### config.mk
export PLATFORM = asap7
export DESIGN_NAME = tinyqv_mem_seq
export DESIGN_NICKNAME = d
export VERILOG_FILES = /design/src/rtl/tinyqv_pkg.sv /design/src/rtl/tinyqv_mem_seq.sv
export SDC_FILE = /design/constraint.sdc
export NUM_CORES = 1
export LEC_CHECK = 0
export ABC_AREA = 1
export BUFFER_PORTS_ARGS = -buffer_cell BUFx2_ASAP7_75t_R
export CORE_AREA = 0.8 0.8 10.3 10.5
export CORNER = WC
export CTS_CLUSTER_DIAMETER = 40
export DETAILED_ROUTE_END_ITERATION = 16
export DIE_AREA = 0 0 11.1 11.3
export GPL_TIMING_DRIVEN = 1
export PLACE_DENSITY = 0.82
export SYNTH_ARGS = -nofsm -noshare
export SYNTH_HDL_FRONTEND = slang
export SYNTH_SLANG_ARGS = --single-unit
### constraint.sdc
# times in ps, capacitances in fF
create_clock -name clk -period 520 [get_ports clk]
set_clock_uncertainty 5 [all_clocks]
set_input_delay 104 -clock clk [delete_from_list [all_inputs] [get_ports clk]]
set_output_delay 104 -clock clk [all_outputs]
set_load 1 [all_outputs]
### src/rtl/tinyqv_pkg.sv
// Shared definitions for the TinyQV multi-word load/store sequencer.
package tinyqv_pkg;
    typedef enum logic {
        IDLE = 1'b0,
        REQ  = 1'b1
    } state_e;

    localparam int WORD_BYTES    = 4;
    localparam int MAX_EXTRA_OPS = 7;
endpackage

### src/rtl/tinyqv_mem_seq.sv
// Turns one decoded multi-word load/store into extra_ops+1 word transfers on
// consecutive addresses and registers, holding the core via busy meanwhile.
module tinyqv_mem_seq
    import tinyqv_pkg::*;
#(
    parameter int REG_ADDR_BITS = 4,
    parameter int ADDR_BITS     = 28
) (
    input  logic                     clk,
    input  logic                     rst,
    input  logic                     start,
    output logic                     start_ready,
    input  logic                     is_store,
    input  logic [ADDR_BITS-1:0]     base_addr,
    input  logic [REG_ADDR_BITS-1:0] first_reg,
    input  logic [2:0]               extra_ops,
    output logic                     mem_req,
    output logic                     mem_write,
    output logic [ADDR_BITS-1:0]     mem_addr,
    output logic [31:0]              mem_wdata,
    input  logic                     mem_ready,
    input  logic [31:0]              mem_rdata,
    output logic [REG_ADDR_BITS-1:0] rf_raddr,
    input  logic [31:0]              rf_rdata,
    output logic                     rf_wen,
    output logic [REG_ADDR_BITS-1:0] rf_waddr,
    output logic [31:0]              rf_wdata,
    output logic                     busy,
    output logic                     done,
    output logic                     misaligned
);
    state_e                   state_q, state_d;
    logic [ADDR_BITS-1:0]     addr_q, addr_d;
    logic [REG_ADDR_BITS-1:0] reg_q, reg_d;
    logic [2:0]               rem_q, rem_d;
    logic                     is_store_q, is_store_d;
    logic                     done_q, done_d;
    logic                     misaligned_q, misaligned_d;

    logic start_seen, aligned, accept, xfer, last;

    assign start_seen = start && (state_q == IDLE);
    assign aligned    = (base_addr[1:0] == 2'b00);
    assign accept     = start_seen && aligned;
    assign xfer       = (state_q == REQ) && mem_ready;
    assign last       = xfer && (rem_q == 3'd0);

    always_ff @(posedge clk) begin
        if (rst) state_q <= IDLE;
        else     state_q <= state_d;
    end

    always_comb begin
        state_d = state_q;
        case (state_q)
            IDLE:    if (accept) state_d = REQ;
            REQ:     if (last)   state_d = IDLE;
            default: state_d = IDLE;
        endcase
    end

    // rst also squashes the write-back of a transfer completing on the reset edge
    always_comb begin
        start_ready = (state_q == IDLE);
        busy        = (state_q == REQ);
        mem_req     = (state_q == REQ);
        mem_write   = (state_q == REQ) && is_store_q;
        rf_wen      = xfer && !is_store_q && (reg_q != '0) && !rst;
    end

    assign mem_addr  = addr_q;
    assign rf_raddr  = reg_q;
    assign rf_waddr  = reg_q;
    assign mem_wdata = rf_rdata;
    assign rf_wdata  = mem_rdata;
    assign done       = done_q;
    assign misaligned = misaligned_q;

    always_comb begin
        addr_d       = addr_q;
        reg_d        = reg_q;
        rem_d        = rem_q;
        is_store_d   = is_store_q;
        done_d       = last;
        misaligned_d = start_seen && !aligned;
        if (accept) begin
            addr_d     = base_addr;
            reg_d      = first_reg;
            rem_d      = extra_ops;
            is_store_d = is_store;
        end else if (xfer) begin
            addr_d = addr_q + ADDR_BITS'(WORD_BYTES);
            reg_d  = reg_q + 1'b1;
            if (rem_q != 3'd0) rem_d = rem_q - 3'd1;
        end
    end

    always_ff @(posedge clk) begin
        if (rst) begin
            addr_q       <= '0;
            reg_q        <= '0;
            rem_q        <= '0;
            is_store_q   <= 1'b0;
            done_q       <= 1'b0;
            misaligned_q <= 1'b0;
        end else begin
            addr_q       <= addr_d;
            reg_q        <= reg_d;
            rem_q        <= rem_d;
            is_store_q   <= is_store_d;
            done_q       <= done_d;
            misaligned_q <= misaligned_d;
        end
    end
endmodule

# Yosys cells after proc, flatten, opt, wreduce, memory -nomap -nowiden
# Cells that the tools add are included.
# word_totals
regBits	39
in_bits	104
output_inout_bits	107
elab_cells	40
# classes
addsub	3
mux	10
bitwise_logic	1
n_reduce_logical	19
# op_table
op	n
$mux W28	2
$add A28 B3 Y28 const B	1
$logic_and A1 B1 Y1	9
$mux W3	3
$mux W4	2
$add A4 B1 Y4 const B	1
$reduce_bool A2 Y1	2
$reduce_bool A4 Y1	1
$logic_not A1 Y1	3
$logic_not A3 Y1	1
$reduce_bool A3 Y1	1
$sub A3 B1 Y3 const B	1
$logic_not A2 Y1	1
$mux W1	2
$pmux W1 S2	1
$reduce_and A2 Y1	1
$not A1 Y1	1

# Depth between registers and ports, before layout
# Gate-level depths: netlist of run 1.
# depth
word_depth	5
depth_mapped	9
ltp_nobuf	9

# Least setup slack after synthesis of run 1
# OpenSTA, ideal clock, no wires.
# synth_path
kind	in2out
from	in rst
to	out rf_wen
arrival_time_ps	280.3
required_ps	411.0
setup_slack_ps	130.7
path_stages	4
n_path_buf	1
path_cell_list	BUFx2 > INVx1 > AND3x1 > AND3x1
# synth_via
elab_chain_len	2
# synth_lines
item	line	rtl
start, declared	tinyqv_mem_seq.sv:10	input logic rst,
$logic_not A1 Y1	tinyqv_mem_seq.sv:68	rf_wen = xfer && !is_store_q && (reg_q != '0) && !rst;
$logic_and A1 B1 Y1	tinyqv_mem_seq.sv:68	
end, declared	tinyqv_mem_seq.sv:25	output logic rf_wen,
# Every way passes these cells.

# Worst setup path after layout of run 1
# layout_path
from	reg state_q (netlist: busy)
to	out rf_wen
# layout_via
elab_chain_len	4
# layout_lines
item	line	rtl
start, declared	tinyqv_mem_seq.sv:32	state_e state_q, state_d;
start signal, assigned	tinyqv_mem_seq.sv:50	else state_q <= state_d;
$logic_and A1 B1 Y1	tinyqv_mem_seq.sv:45	assign xfer = (state_q == REQ) && mem_ready;
$logic_and A1 B1 Y1 (3 in series)	tinyqv_mem_seq.sv:68	
# Every way passes these cells.

==> results of run 1 <==
==> power groups by stage <==
stage,clock network [uW],registers (uW),logic (uW)
3_5_place_dp,0,75.5,27.0
6_report,35.5,72.5,27.4
3_3_place_gp,0,75.4,26.8
2_1_floorplan,0,75.1,26.1
4_1_cts,35.8,72.6,27.1
5_1_grt,37.6,72.8,28.9
==> cell families (layout without fill, tap and decap cells) <==
logic type	after synthesis	after routing	share of synthesized area
DFF	37	37	0.2586
buffers and inverters	131	145	0.1992
AOI/OAI and AO/OA	93	93	0.2694
other	1	2	0.001048
xor gates and xnor gates	4	4	0.01537
and+or+nand+nor	109	109	0.2565
==> sequential cells by signal (all words and copies together) (netlist names) <==
signal	count
busy	1
done	1
is_store_q	1
mem_addr	26
misaligned	1
rem_q	3
rf_raddr	4
==> worst max-delay path, cell delays in order, from the launching register on <==
cell and delay [ps]:
DFFHQNx1 112, INVx1 42, AND3x1 79, AND3x1 47, BUFx2 30
==> stage by stage <==
stage                     setup slack, ps  hold slack, ps    util  instances  power, uW
final                               23.14           37.23  0.5027        460      135.4
after global placement              82.71           103.9  0.4924        448      102.2
after global routing                7.389           32.26  0.5027        460      139.3
after floorplan                     130.7           100.1       -        376      101.2
after detailed placement            79.14           105.7  0.4924        448      102.4
after CTS                           4.640           35.26  0.4994        456      135.5
==> layout make-up <==
| type | count | area (um2) | share of cell area |
|---|---|---|---|
| clock inverter | 1 | 0.07290 | 0.001624 |
| tie | 2 | 0.08748 | 0.001949 |
| inverter | 46 | 2.085 | 0.04644 |
| timing repair buffer | 91 | 6.678 | 0.1487 |
| sequential | 37 | 10.79 | 0.2403 |
| tap | 70 | 2.041 | 0.04547 |
| clock buffer | 7 | 0.5540 | 0.01234 |
| multi-input combinational | 206 | 22.58 | 0.5031 |
==> synth_stat cells (3+ instances only) <==
master    count  area share
BUFx2        83        0.15
INVx1        41       0.043
DFFHQNx1     37        0.26
NOR2x1       29       0.061
AOI21x1      28       0.078
NAND2x1      28       0.059
AOI22x1      21       0.073
AND2x2       12       0.025
OA21x2       12       0.029
AND3x1       11       0.023
AO21x1       10       0.021
OR3x1         8       0.017
AO22x1        7       0.022
NAND3x1       7       0.027
NOR2x2        6       0.021
OAI21x1       6       0.017
INVx2         5      0.0070
NAND2x2       5       0.017
OAI22x1       4       0.014
OA211x2       3      0.0084
XOR2x2        3       0.012
==> routing by layer <==
layer | up-vias | wire (um) | track usage
M3 | 174 | 382 | 0.1647
M6 | 0 | 2 | 0.004126
M7 | - | 0 | 0
M1 | 1178 | - | -
M5 | 16 | 51 | 0.02820
M2 | 1550 | 303 | 0.1689
M4 | 142 | 99 | 0.03908
==> final timing paths <==
path	end	slack, ps
setup / recovery	rf_wen	23
hold / removal	misaligned$_SDFF_PP0_	37
setup reg to reg	mem_addr[12]$_SDFFE_PP0P_	85
hold reg to reg	mem_addr[27]$_SDFFE_PP0P_	105
==> flow_summary.toml, run 1 <==
[outcome]
status = "finished clean"

[floorplan]
initial_core_util = 0.4673
fp.dieH_um = 11.30
rows = 35
coreArea_um2 = 89.30
die_w_um = 11.10
die_area_um2 = 125.4
boundaryPins = 211

[logic_synthesis]
yosys_warnings = 1
synth_seq_cells = 37
seq_area_frac_synth = 0.2586
syn-instance-count = 375
ys_types = 28
synth-async-reset-ratio = 0
synthFlopType = "DFFHQNx1"
syn-cell-area_um2 = 41.73
syn_avg_cell_area_um2 = 0.1113

[pwr]
ir_worst_vdd_v = 0.001172
switching_share = 0.2949
pwr-share-seq = 0.536
p_comb_frac = 0.202
p_int_uw = 94.90
p_leak_uw = 0.5553
clockPowerShare = 0.262
power_switching_uw = 39.92
p_per_area_nw_per_um2 = 3016

[drt]
routed_via_density = 6.652
ant_nets = 0
routed_wl_um = 839
drt_pass1_iterations = 3
drtIter0Drc = 41
drc_errors = 0
wl_per_cell_um = 1.824
vias = 3060

[finish]
layout-drive-gt1-share = 0.3795
fillers = 494
final_nets = 493
diodes = 0
stdcell_area_um2 = 44.89
final_cell_mix = "96 x BUFx2, 41 x INVx1, 37 x DFFHQNx1"
area_delta_synth_final_pct = 7.582
final_common_cell = "BUFx2"

[grt]
overflow = 0
grt_pass1_wl_um = 1342
grt_pass1_vias = 3027
grt_max_degree = 26
grt_usage = 0.08260

[timing]
hold_viol_final = 0
period_share = 0.9555
tns_ps = 0
setup_viol_count_final = 0
rsz0062_at_grt = "no"
relSlewSlack = 0.2466
final-max-slew-violation-count = 0
fmax_mhz = 2013
worst_pin_slew_ps = 241.1
fin_crit_ps = 496.9

[setup_path]
crit_arrival_ps = 388
crit_type = "reg2out"
reg2reg_depth = 6
end_kind = "primary output"
start_kind = "flip-flop"
cp_data_required_time_ps = 411
crit_start = "busy$_SDFF_PP0_"
cp_max_fo = 6
r2r-start = "busy$_SDFF_PP0_"

[place]
place.gp.congestion = 0.5854
numPortBuffers = 80
dpl_cell_area_um2 = 43.97
dp_hpwl_um = 658.9

[clocking]
cts_buffer_depth = 2
clkTransAtPathRegs_ps = 56
clk_latency_ps = 81
tritoncts = "done"
cts_made_buffers = 5
postCtsHoldBufs = 0
postCtsSetupRepairBufs = 0
clock-sinks = 37
h-tree-depth = 2
cts.repair.resized = 0
cts_root_buf = "BUFx2"

[min_path]
hold_depth = 2
hp-class = "in2reg"
hold_path.startpoint = "start"

[run]
max_cap_violations = 0
Note: power is estimated with default switching activity, not from simulation.
==> run 2: changes to the inputs <==
==> config.mk (replaced) <==
export PLATFORM = asap7
export DESIGN_NAME = tinyqv_mem_seq
export DESIGN_NICKNAME = d
export VERILOG_FILES = /design/src/rtl/tinyqv_pkg.sv /design/src/rtl/tinyqv_mem_seq.sv
export SDC_FILE = /design/constraint.sdc
export NUM_CORES = 1
export LEC_CHECK = 0
export BUFFER_PORTS_ARGS = -buffer_cell BUFx2_ASAP7_75t_R
export CORE_AREA = 0.8 0.8 10.4 10.6
export CORNER = WC
export CTS_CLUSTER_DIAMETER = 40
export DETAILED_ROUTE_END_ITERATION = 16
export DIE_AREA = 0 0 11.2 11.4
export GPL_TIMING_DRIVEN = 1
export PLACE_DENSITY = 0.83
export SYNTH_ARGS = -nofsm -noshare
export SYNTH_HDL_FRONTEND = slang
export SYNTH_SLANG_ARGS = --single-unit
==> run 2 against run 1 <==
  * Die area grew 1.8%
  * Register-to-register slack lost 31 ps
  * Utilization is 1.9 points lower
  * Maximum frequency fell by 1.3%
  * First-iteration DRC count rose to 2.8 times the previous value
  * Global-route usage rose by 1.2 points
  * Worst hold slack better by 9.5 ps
  * Largest cell class unchanged
==> flow_summary.toml, run 2 <==
[outcome]
status = "finished clean"

[place]
dpl_cell_area_um2 = 44.35
dp_hpwl_um = 746
place.gp.congestion = 0.5704
numPortBuffers = 80

[logic_synthesis]
seq_area_frac_synth = 0.2466
syn-cell-area_um2 = 43.76
ys_top_cells_by_area = "DFFHQNx1 25%, BUFx2 17%, OA21x2 6.5%, AO32x1 4.8%, INVx1 4.8%"
ys_types = 33
syn-instance-count = 404
synth_seq_cells = 37
synth_most_common_cell = "BUFx2"
synth_common_cells = "100 x BUFx2, 48 x INVx1, 37 x DFFHQNx1, 28 x OA21x2, 20 x AO21x1"
synthFlopType = "DFFHQNx1"
synth.top_cell.area_share = 0.2466
syn_avg_cell_area_um2 = 0.1083
yosys.area.top_type = "DFFHQNx1"
yosys_warnings = 1
synth-async-reset-ratio = 0

[finish]
area_delta_synth_final_pct = 2.665
final_common_cell = "BUFx2"
diodes = 0
layout-drive-gt1-share = 0.4300
final_nets = 497
final_cell_mix = "94 x BUFx2, 47 x INVx1, 37 x DFFHQNx1"
stdcell_area_um2 = 44.92
largest_reg_flops = 26

[timing]
relSlewSlack = 0.5339
hold_viol_final = 0
fmax_mhz = 1987
period_share = 0.9678
rsz0062_at_grt = "no"
fin_crit_ps = 503.2
final-max-slew-violation-count = 0
worst_pin_slew_ps = 149.2
tns_ps = 0
setup_viol_count_final = 0

[drt]
drc_errors = 0
routed_wl_um = 1024
dr.max_layer_used = "M6"
wl_per_cell_um = 2.202
ant_nets = 0
drtIter0Drc = 114
routed_via_density = 7.839
wl_m2_um = 331
drt_pass1_iterations = 4
m4_length_um = 145
vias = 3645
wl_m3_um = 494

[clocking]
cts_root_buf = "BUFx2"
tritoncts = "done"
postCtsHoldBufs = 0
cts_buffer_depth = 2
clock-sinks = 37
cts_made_buffers = 5
clkTransAtPathRegs_ps = 51
clk_latency_ps = 81
h-tree-depth = 2

[setup_path]
reg2reg_depth = 4
crit_arrival_ps = 394
crit_path_frequent_cell = "AND3x1"
end_kind = "primary output"
cp_max_fo = 13
path_delay_family = "flip-flops"
max_stage_delay_ps = 126
crit_chain = "INVx2, AND3x1, AND3x1, BUFx2"
cp_data_required_time_ps = 411
reg2reg_slack_ps = 54
r2r-start = "mem_addr[2]$_SDFFE_PP0P_"
cp_slowest_cell = "DFFHQNx1"
critPathBufInv = 2
start_kind = "flip-flop"
reg2reg_to = "mem_addr[21]$_SDFFE_PP0P_"
crit_type = "reg2out"
path_depth = 4

[pwr]
ir_worst_vdd_v = 0.0008900
power_switching_uw = 39.44
p_leak_uw = 0.5742
p_per_area_nw_per_um2 = 3023
pwr-share-seq = 0.540
p_comb_frac = 0.210
clockPowerShare = 0.249
switching_share = 0.2904
p_int_uw = 95.80

[grt]
grt_pass1_wl_um = 1595
overflow = 0
grt_pass1_vias = 3398
grt_usage = 0.09433
grt_max_degree = 26

[floorplan]
coreArea_um2 = 92.90
rows = 36
fp.dieH_um = 11.40
die_w_um = 11.20
initial_core_util = 0.4710
boundaryPins = 211
die_area_um2 = 127.7

[min_path]
holdPathEnd = "rf_raddr[1]$_SDFFE_PP0P_"
hp-class = "in2reg"
hold_path.startpoint = "first_reg[1]"
hold_depth = 3

[run]
max_cap_violations = 0
run 2: kinds of logic (layout without fill, tap and decap cells):
family,Yosys count,in the layout,share of synthesized area
XOR/XNOR,1,1,0.003665
AND/OR/NAND/NOR,95,95,0.2086
flip-flops,37,37,0.2466
buffers and inverters,155,143,0.2299
other,1,2,0.0009997
AO/OA/AOI/OAI,115,115,0.3102
run 2: layout make-up:
| cell class | instances | area [um2] |
|---|---|---|
| multi-input cells | 211 | 22.86 |
| fillers | 497 | 47.98 |
| tie cells | 2 | 0.08748 |
| well taps | 72 | 2.100 |
| inverters | 48 | 2.114 |
| repair buffers | 88 | 6.415 |
| clock buffers | 7 | 0.5540 |
| flip-flops and latches | 37 | 10.79 |
run 2: worst max path at each step:
stage	from	end	slack [ps]
5_1_grt	busy$_SDFF_PP0_	rf_wen	0.2
2_1_floorplan	mem_addr[16]$_SDFFE_PP0P_	mem_addr[23]$_SDFFE_PP0P_	108
3_3_place_gp	base_addr[1]	mem_addr[16]$_SDFFE_PP0P_	69
6_report	busy$_SDFF_PP0_	rf_wen	17
3_5_place_dp	base_addr[1]	mem_addr[16]$_SDFFE_PP0P_	59
4_1_cts	busy$_SDFF_PP0_	rf_wen	18
run 2: through the flow:
stage / total power [uW] / utilization / worst slack (ps) / hold WS, ps / cells
finish: 135.8 / 0.4835 / 16.76 / 46.76 / 465
global route: 139.1 / 0.4835 / 0.1971 / 41.19 / 465
CTS: 135.7 / 0.4835 / 18.45 / 44.85 / 465
detailed placement: 104.5 / 0.4774 / 59.22 / 100.1 / 458
global placement: 104.1 / 0.4774 / 69.43 / 96.28 / 458
floorplan: 104.1 / - / 108.2 / 93.45 / 405
run 2: timing repair:
item                                    in CTS  in global routing
resized for setup                            1                  0
setup buffers                                0                  0
endpoints found under the setup margin       3                  0
run 2: per-layer routing:
| metal | track usage | vias to the layer above |
|---|---|---|
| M1 | - | 1316 |
| M4 | 0.03432 | 153 |
| M7 | 0 | - |
| M2 | 0.2064 | 1851 |
| M5 | 0.02765 | 18 |
| M6 | 0.004642 | 0 |
| M3 | 0.1884 | 307 |
run 2: power groups by stage:
stage / sequential, uW / clock (uW) / combinational, uW
CTS: 73.3 / 33.9 / 28.4
finish: 73.4 / 33.8 / 28.6
global route: 73.6 / 35.5 / 29.9
floorplan: 75.1 / 0 / 29.0
global placement: 76.0 / 0 / 28.1
detailed placement: 76.1 / 0 / 28.3
run 2: worst reg2reg max path, stage by stage, from the launching register on:
cell      delay, ps
DFFHQNx1        110
OR4x2           116
NOR3x1           91
AND5x1           84
OA31x2           41
==> run 3: changes to the inputs <==
--- a/config.mk
+++ b/config.mk
@@ -5,14 +5,15 @@
 export SDC_FILE = /design/constraint.sdc
 export NUM_CORES = 1
 export LEC_CHECK = 0
+export ABC_AREA = 1
 export BUFFER_PORTS_ARGS = -buffer_cell BUFx2_ASAP7_75t_R
-export CORE_AREA = 0.8 0.8 10.4 10.6
+export CORE_AREA = 0.8 0.8 10.3 10.5
 export CORNER = WC
 export CTS_CLUSTER_DIAMETER = 40
 export DETAILED_ROUTE_END_ITERATION = 16
-export DIE_AREA = 0 0 11.2 11.4
+export DIE_AREA = 0 0 11.1 11.3
 export GPL_TIMING_DRIVEN = 1
-export PLACE_DENSITY = 0.83
+export PLACE_DENSITY = 0.95
 export SYNTH_ARGS = -nofsm -noshare
 export SYNTH_HDL_FRONTEND = slang
 export SYNTH_SLANG_ARGS = --single-unit
==> run 3 against run 2 <==
  * Cell area down 0.55%
  * Worst hold slack worse by 11 ps
  * Via count down 15%
  * Maximum frequency up 4.0%
  * Combinational power down 5%
  * Global-route usage down 1.1 points
  * Sequential share of layout area up 0.17 points
  * Wire length down 17%
  * Power up 0.88%
  * Final cell count down 2.2%
  * Critical path type unchanged
  * Largest power group unchanged
==> flow_summary.toml, run 3 (synthesis results as in run 1) <==
[drt]
wl_m3_um = 384
vias = 3089
wl_per_cell_um = 1.868
m4_length_um = 104
wl_m2_um = 305
drc_errors = 0
drt_pass1_iterations = 2
ant_nets = 0
drtIter0Drc = 21
routed_via_density = 6.789
routed_wl_um = 850

[setup_path]
end_kind = "primary output"
crit_arrival_ps = 375
max_stage_delay_ps = 111
path_delay_family = "simple AND/OR/NAND/NOR gates"
reg2reg_depth = 7
crit_chain = "INVx1, AND3x1, AND3x1, BUFx2"
r2r-start = "busy$_SDFF_PP0_"
reg2reg_slack_ps = 65
reg2reg_to = "mem_addr[12]$_SDFFE_PP0P_"
cp_data_required_time_ps = 411
cp_slowest_cell = "DFFHQNx2"
crit_start = "busy$_SDFF_PP0_"
cp_max_fo = 6
crit_path_frequent_cell = "AND3x1"
critPathBufInv = 2
start_kind = "flip-flop"
crit_type = "reg2out"

[grt]
overflow = 0
grt_max_degree = 32
grt_pass1_wl_um = 1345
grt_pass1_vias = 2935
grt_usage = 0.08299

[pwr]
p_leak_uw = 0.5527
ir_worst_vdd_v = 0.001045
p_per_area_nw_per_um2 = 3067
power_uw = 137.0

[floorplan]
die_area_um2 = 125.4
initial_core_util = 0.4673
die_w_um = 11.10
rows = 35
coreArea_um2 = 89.30
boundaryPins = 211
fp.dieH_um = 11.30

[timing]
fin_crit_ps = 483.8
worst_pin_slew_ps = 241.7
tns_ps = 0
relSlewSlack = 0.2447
timing.hold.ws_ps = 36.14
setup_viol_count_final = 0
final-max-slew-violation-count = 0
rsz0062_at_grt = "no"
hold_viol_final = 0
fmax_mhz = 2067
period_share = 0.9303

[finish]
largest_reg_flops = 26
final_cell_mix = "90 x BUFx2, 41 x INVx1, 36 x DFFHQNx1"
final_nets = 489
layout-drive-gt1-share = 0.3740
diodes = 0
instances_no_fill = 455
area_delta_synth_final_pct = 7.058
final_common_cell = "BUFx2"
fillers = 436

[place]
numPortBuffers = 80
place.gp.congestion = 0.5669
dp_hpwl_um = 664.7
dp.cells = 446

[clocking]
clock-sinks = 37
h-tree-depth = 2
tritoncts = "done"
cts_buffer_depth = 2
clk_latency_ps = 82
cts_made_buffers = 5
clkTransAtPathRegs_ps = 58
cts_root_buf = "BUFx2"

[min_path]
hold_depth = 2
hold_path.startpoint = "start"
holdPathEnd = "misaligned$_SDFF_PP0_"
hp-class = "in2reg"

[outcome]
status = "finished clean"

[run]
max_cap_violations = 0
==> run 3: cell count changes in the layout (fill, tap and decap cells not counted), sizes merged, moves of 16 or more <==
cell / delta
NOR2: +24
AOI22: +20
AO32: -17
OA21: -16
AOI21: +16
NAND2: +29
==> run 3: layout make-up <==
| class | count | area (um2) | share of cell area |
|---|---|---|---|
| clock buffers | 6 | 0.5686 | 0.01273 |
| clock inverters | 1 | 0.07290 | 0.001632 |
| inverters | 46 | 2.085 | 0.04667 |
| multi-input cells | 206 | 22.58 | 0.5055 |
| flip-flops and latches | 37 | 10.80 | 0.2418 |
| well taps | 70 | 2.041 | 0.04569 |
| tie cells | 2 | 0.08748 | 0.001958 |
| repair buffers | 87 | 6.430 | 0.1439 |
==> run 3: metal layers <==
metal / part of all wire / track usage / vias up
M7: 0 / 0 / -
M6: 0.0082 / 0.01238 / 0
M5: 0.055 / 0.02446 / 36
M4: 0.12 / 0.03650 / 132
M3: 0.45 / 0.1617 / 214
M2: 0.36 / 0.1752 / 1538
M1: - / - / 1169
==> run 3: power breakdown <==
part / internal, uW / switching [uW]
Clock: 14.7 / 22.4
Combinational: 12.6 / 14.3
Sequential: 69.7 / 2.80
Total: 97.0 / 39.5
==> run 3: worst max path at each step <==
stage / slack (ps) / endpoint / depth (start not counted)
2_1_floorplan: 131 / rf_wen / 4
3_3_place_gp: 84 / mem_addr[5]$_SDFFE_PP0P_ / 6
3_5_place_dp: 78 / mem_addr[10]$_SDFFE_PP0P_ / 6
4_1_cts: 7 / rf_wen / 4
5_1_grt: 17 / rf_wen / 4
6_report: 36 / rf_wen / 4
==> run 3: timing repair <==
item | CTS | global route
setup buffers | 0 | 2
hold buffers | 0 | 0
gates resized for setup | 0 | 1
endpoints found under the setup margin | 0 | 1
==> run 3: metrics by stage <==
stage / util / instance area (um2) / setup WS (ps)
2_1_floorplan: - / 41.77 / 130.7
3_3_place_gp: 0.4913 / 43.87 / 84.45
3_5_place_dp: 0.4913 / 43.87 / 77.72
4_1_cts: 0.4984 / 44.51 / 6.734
5_1_grt: 0.5002 / 44.67 / 16.73
6_report: 0.5002 / 44.67 / 36.24
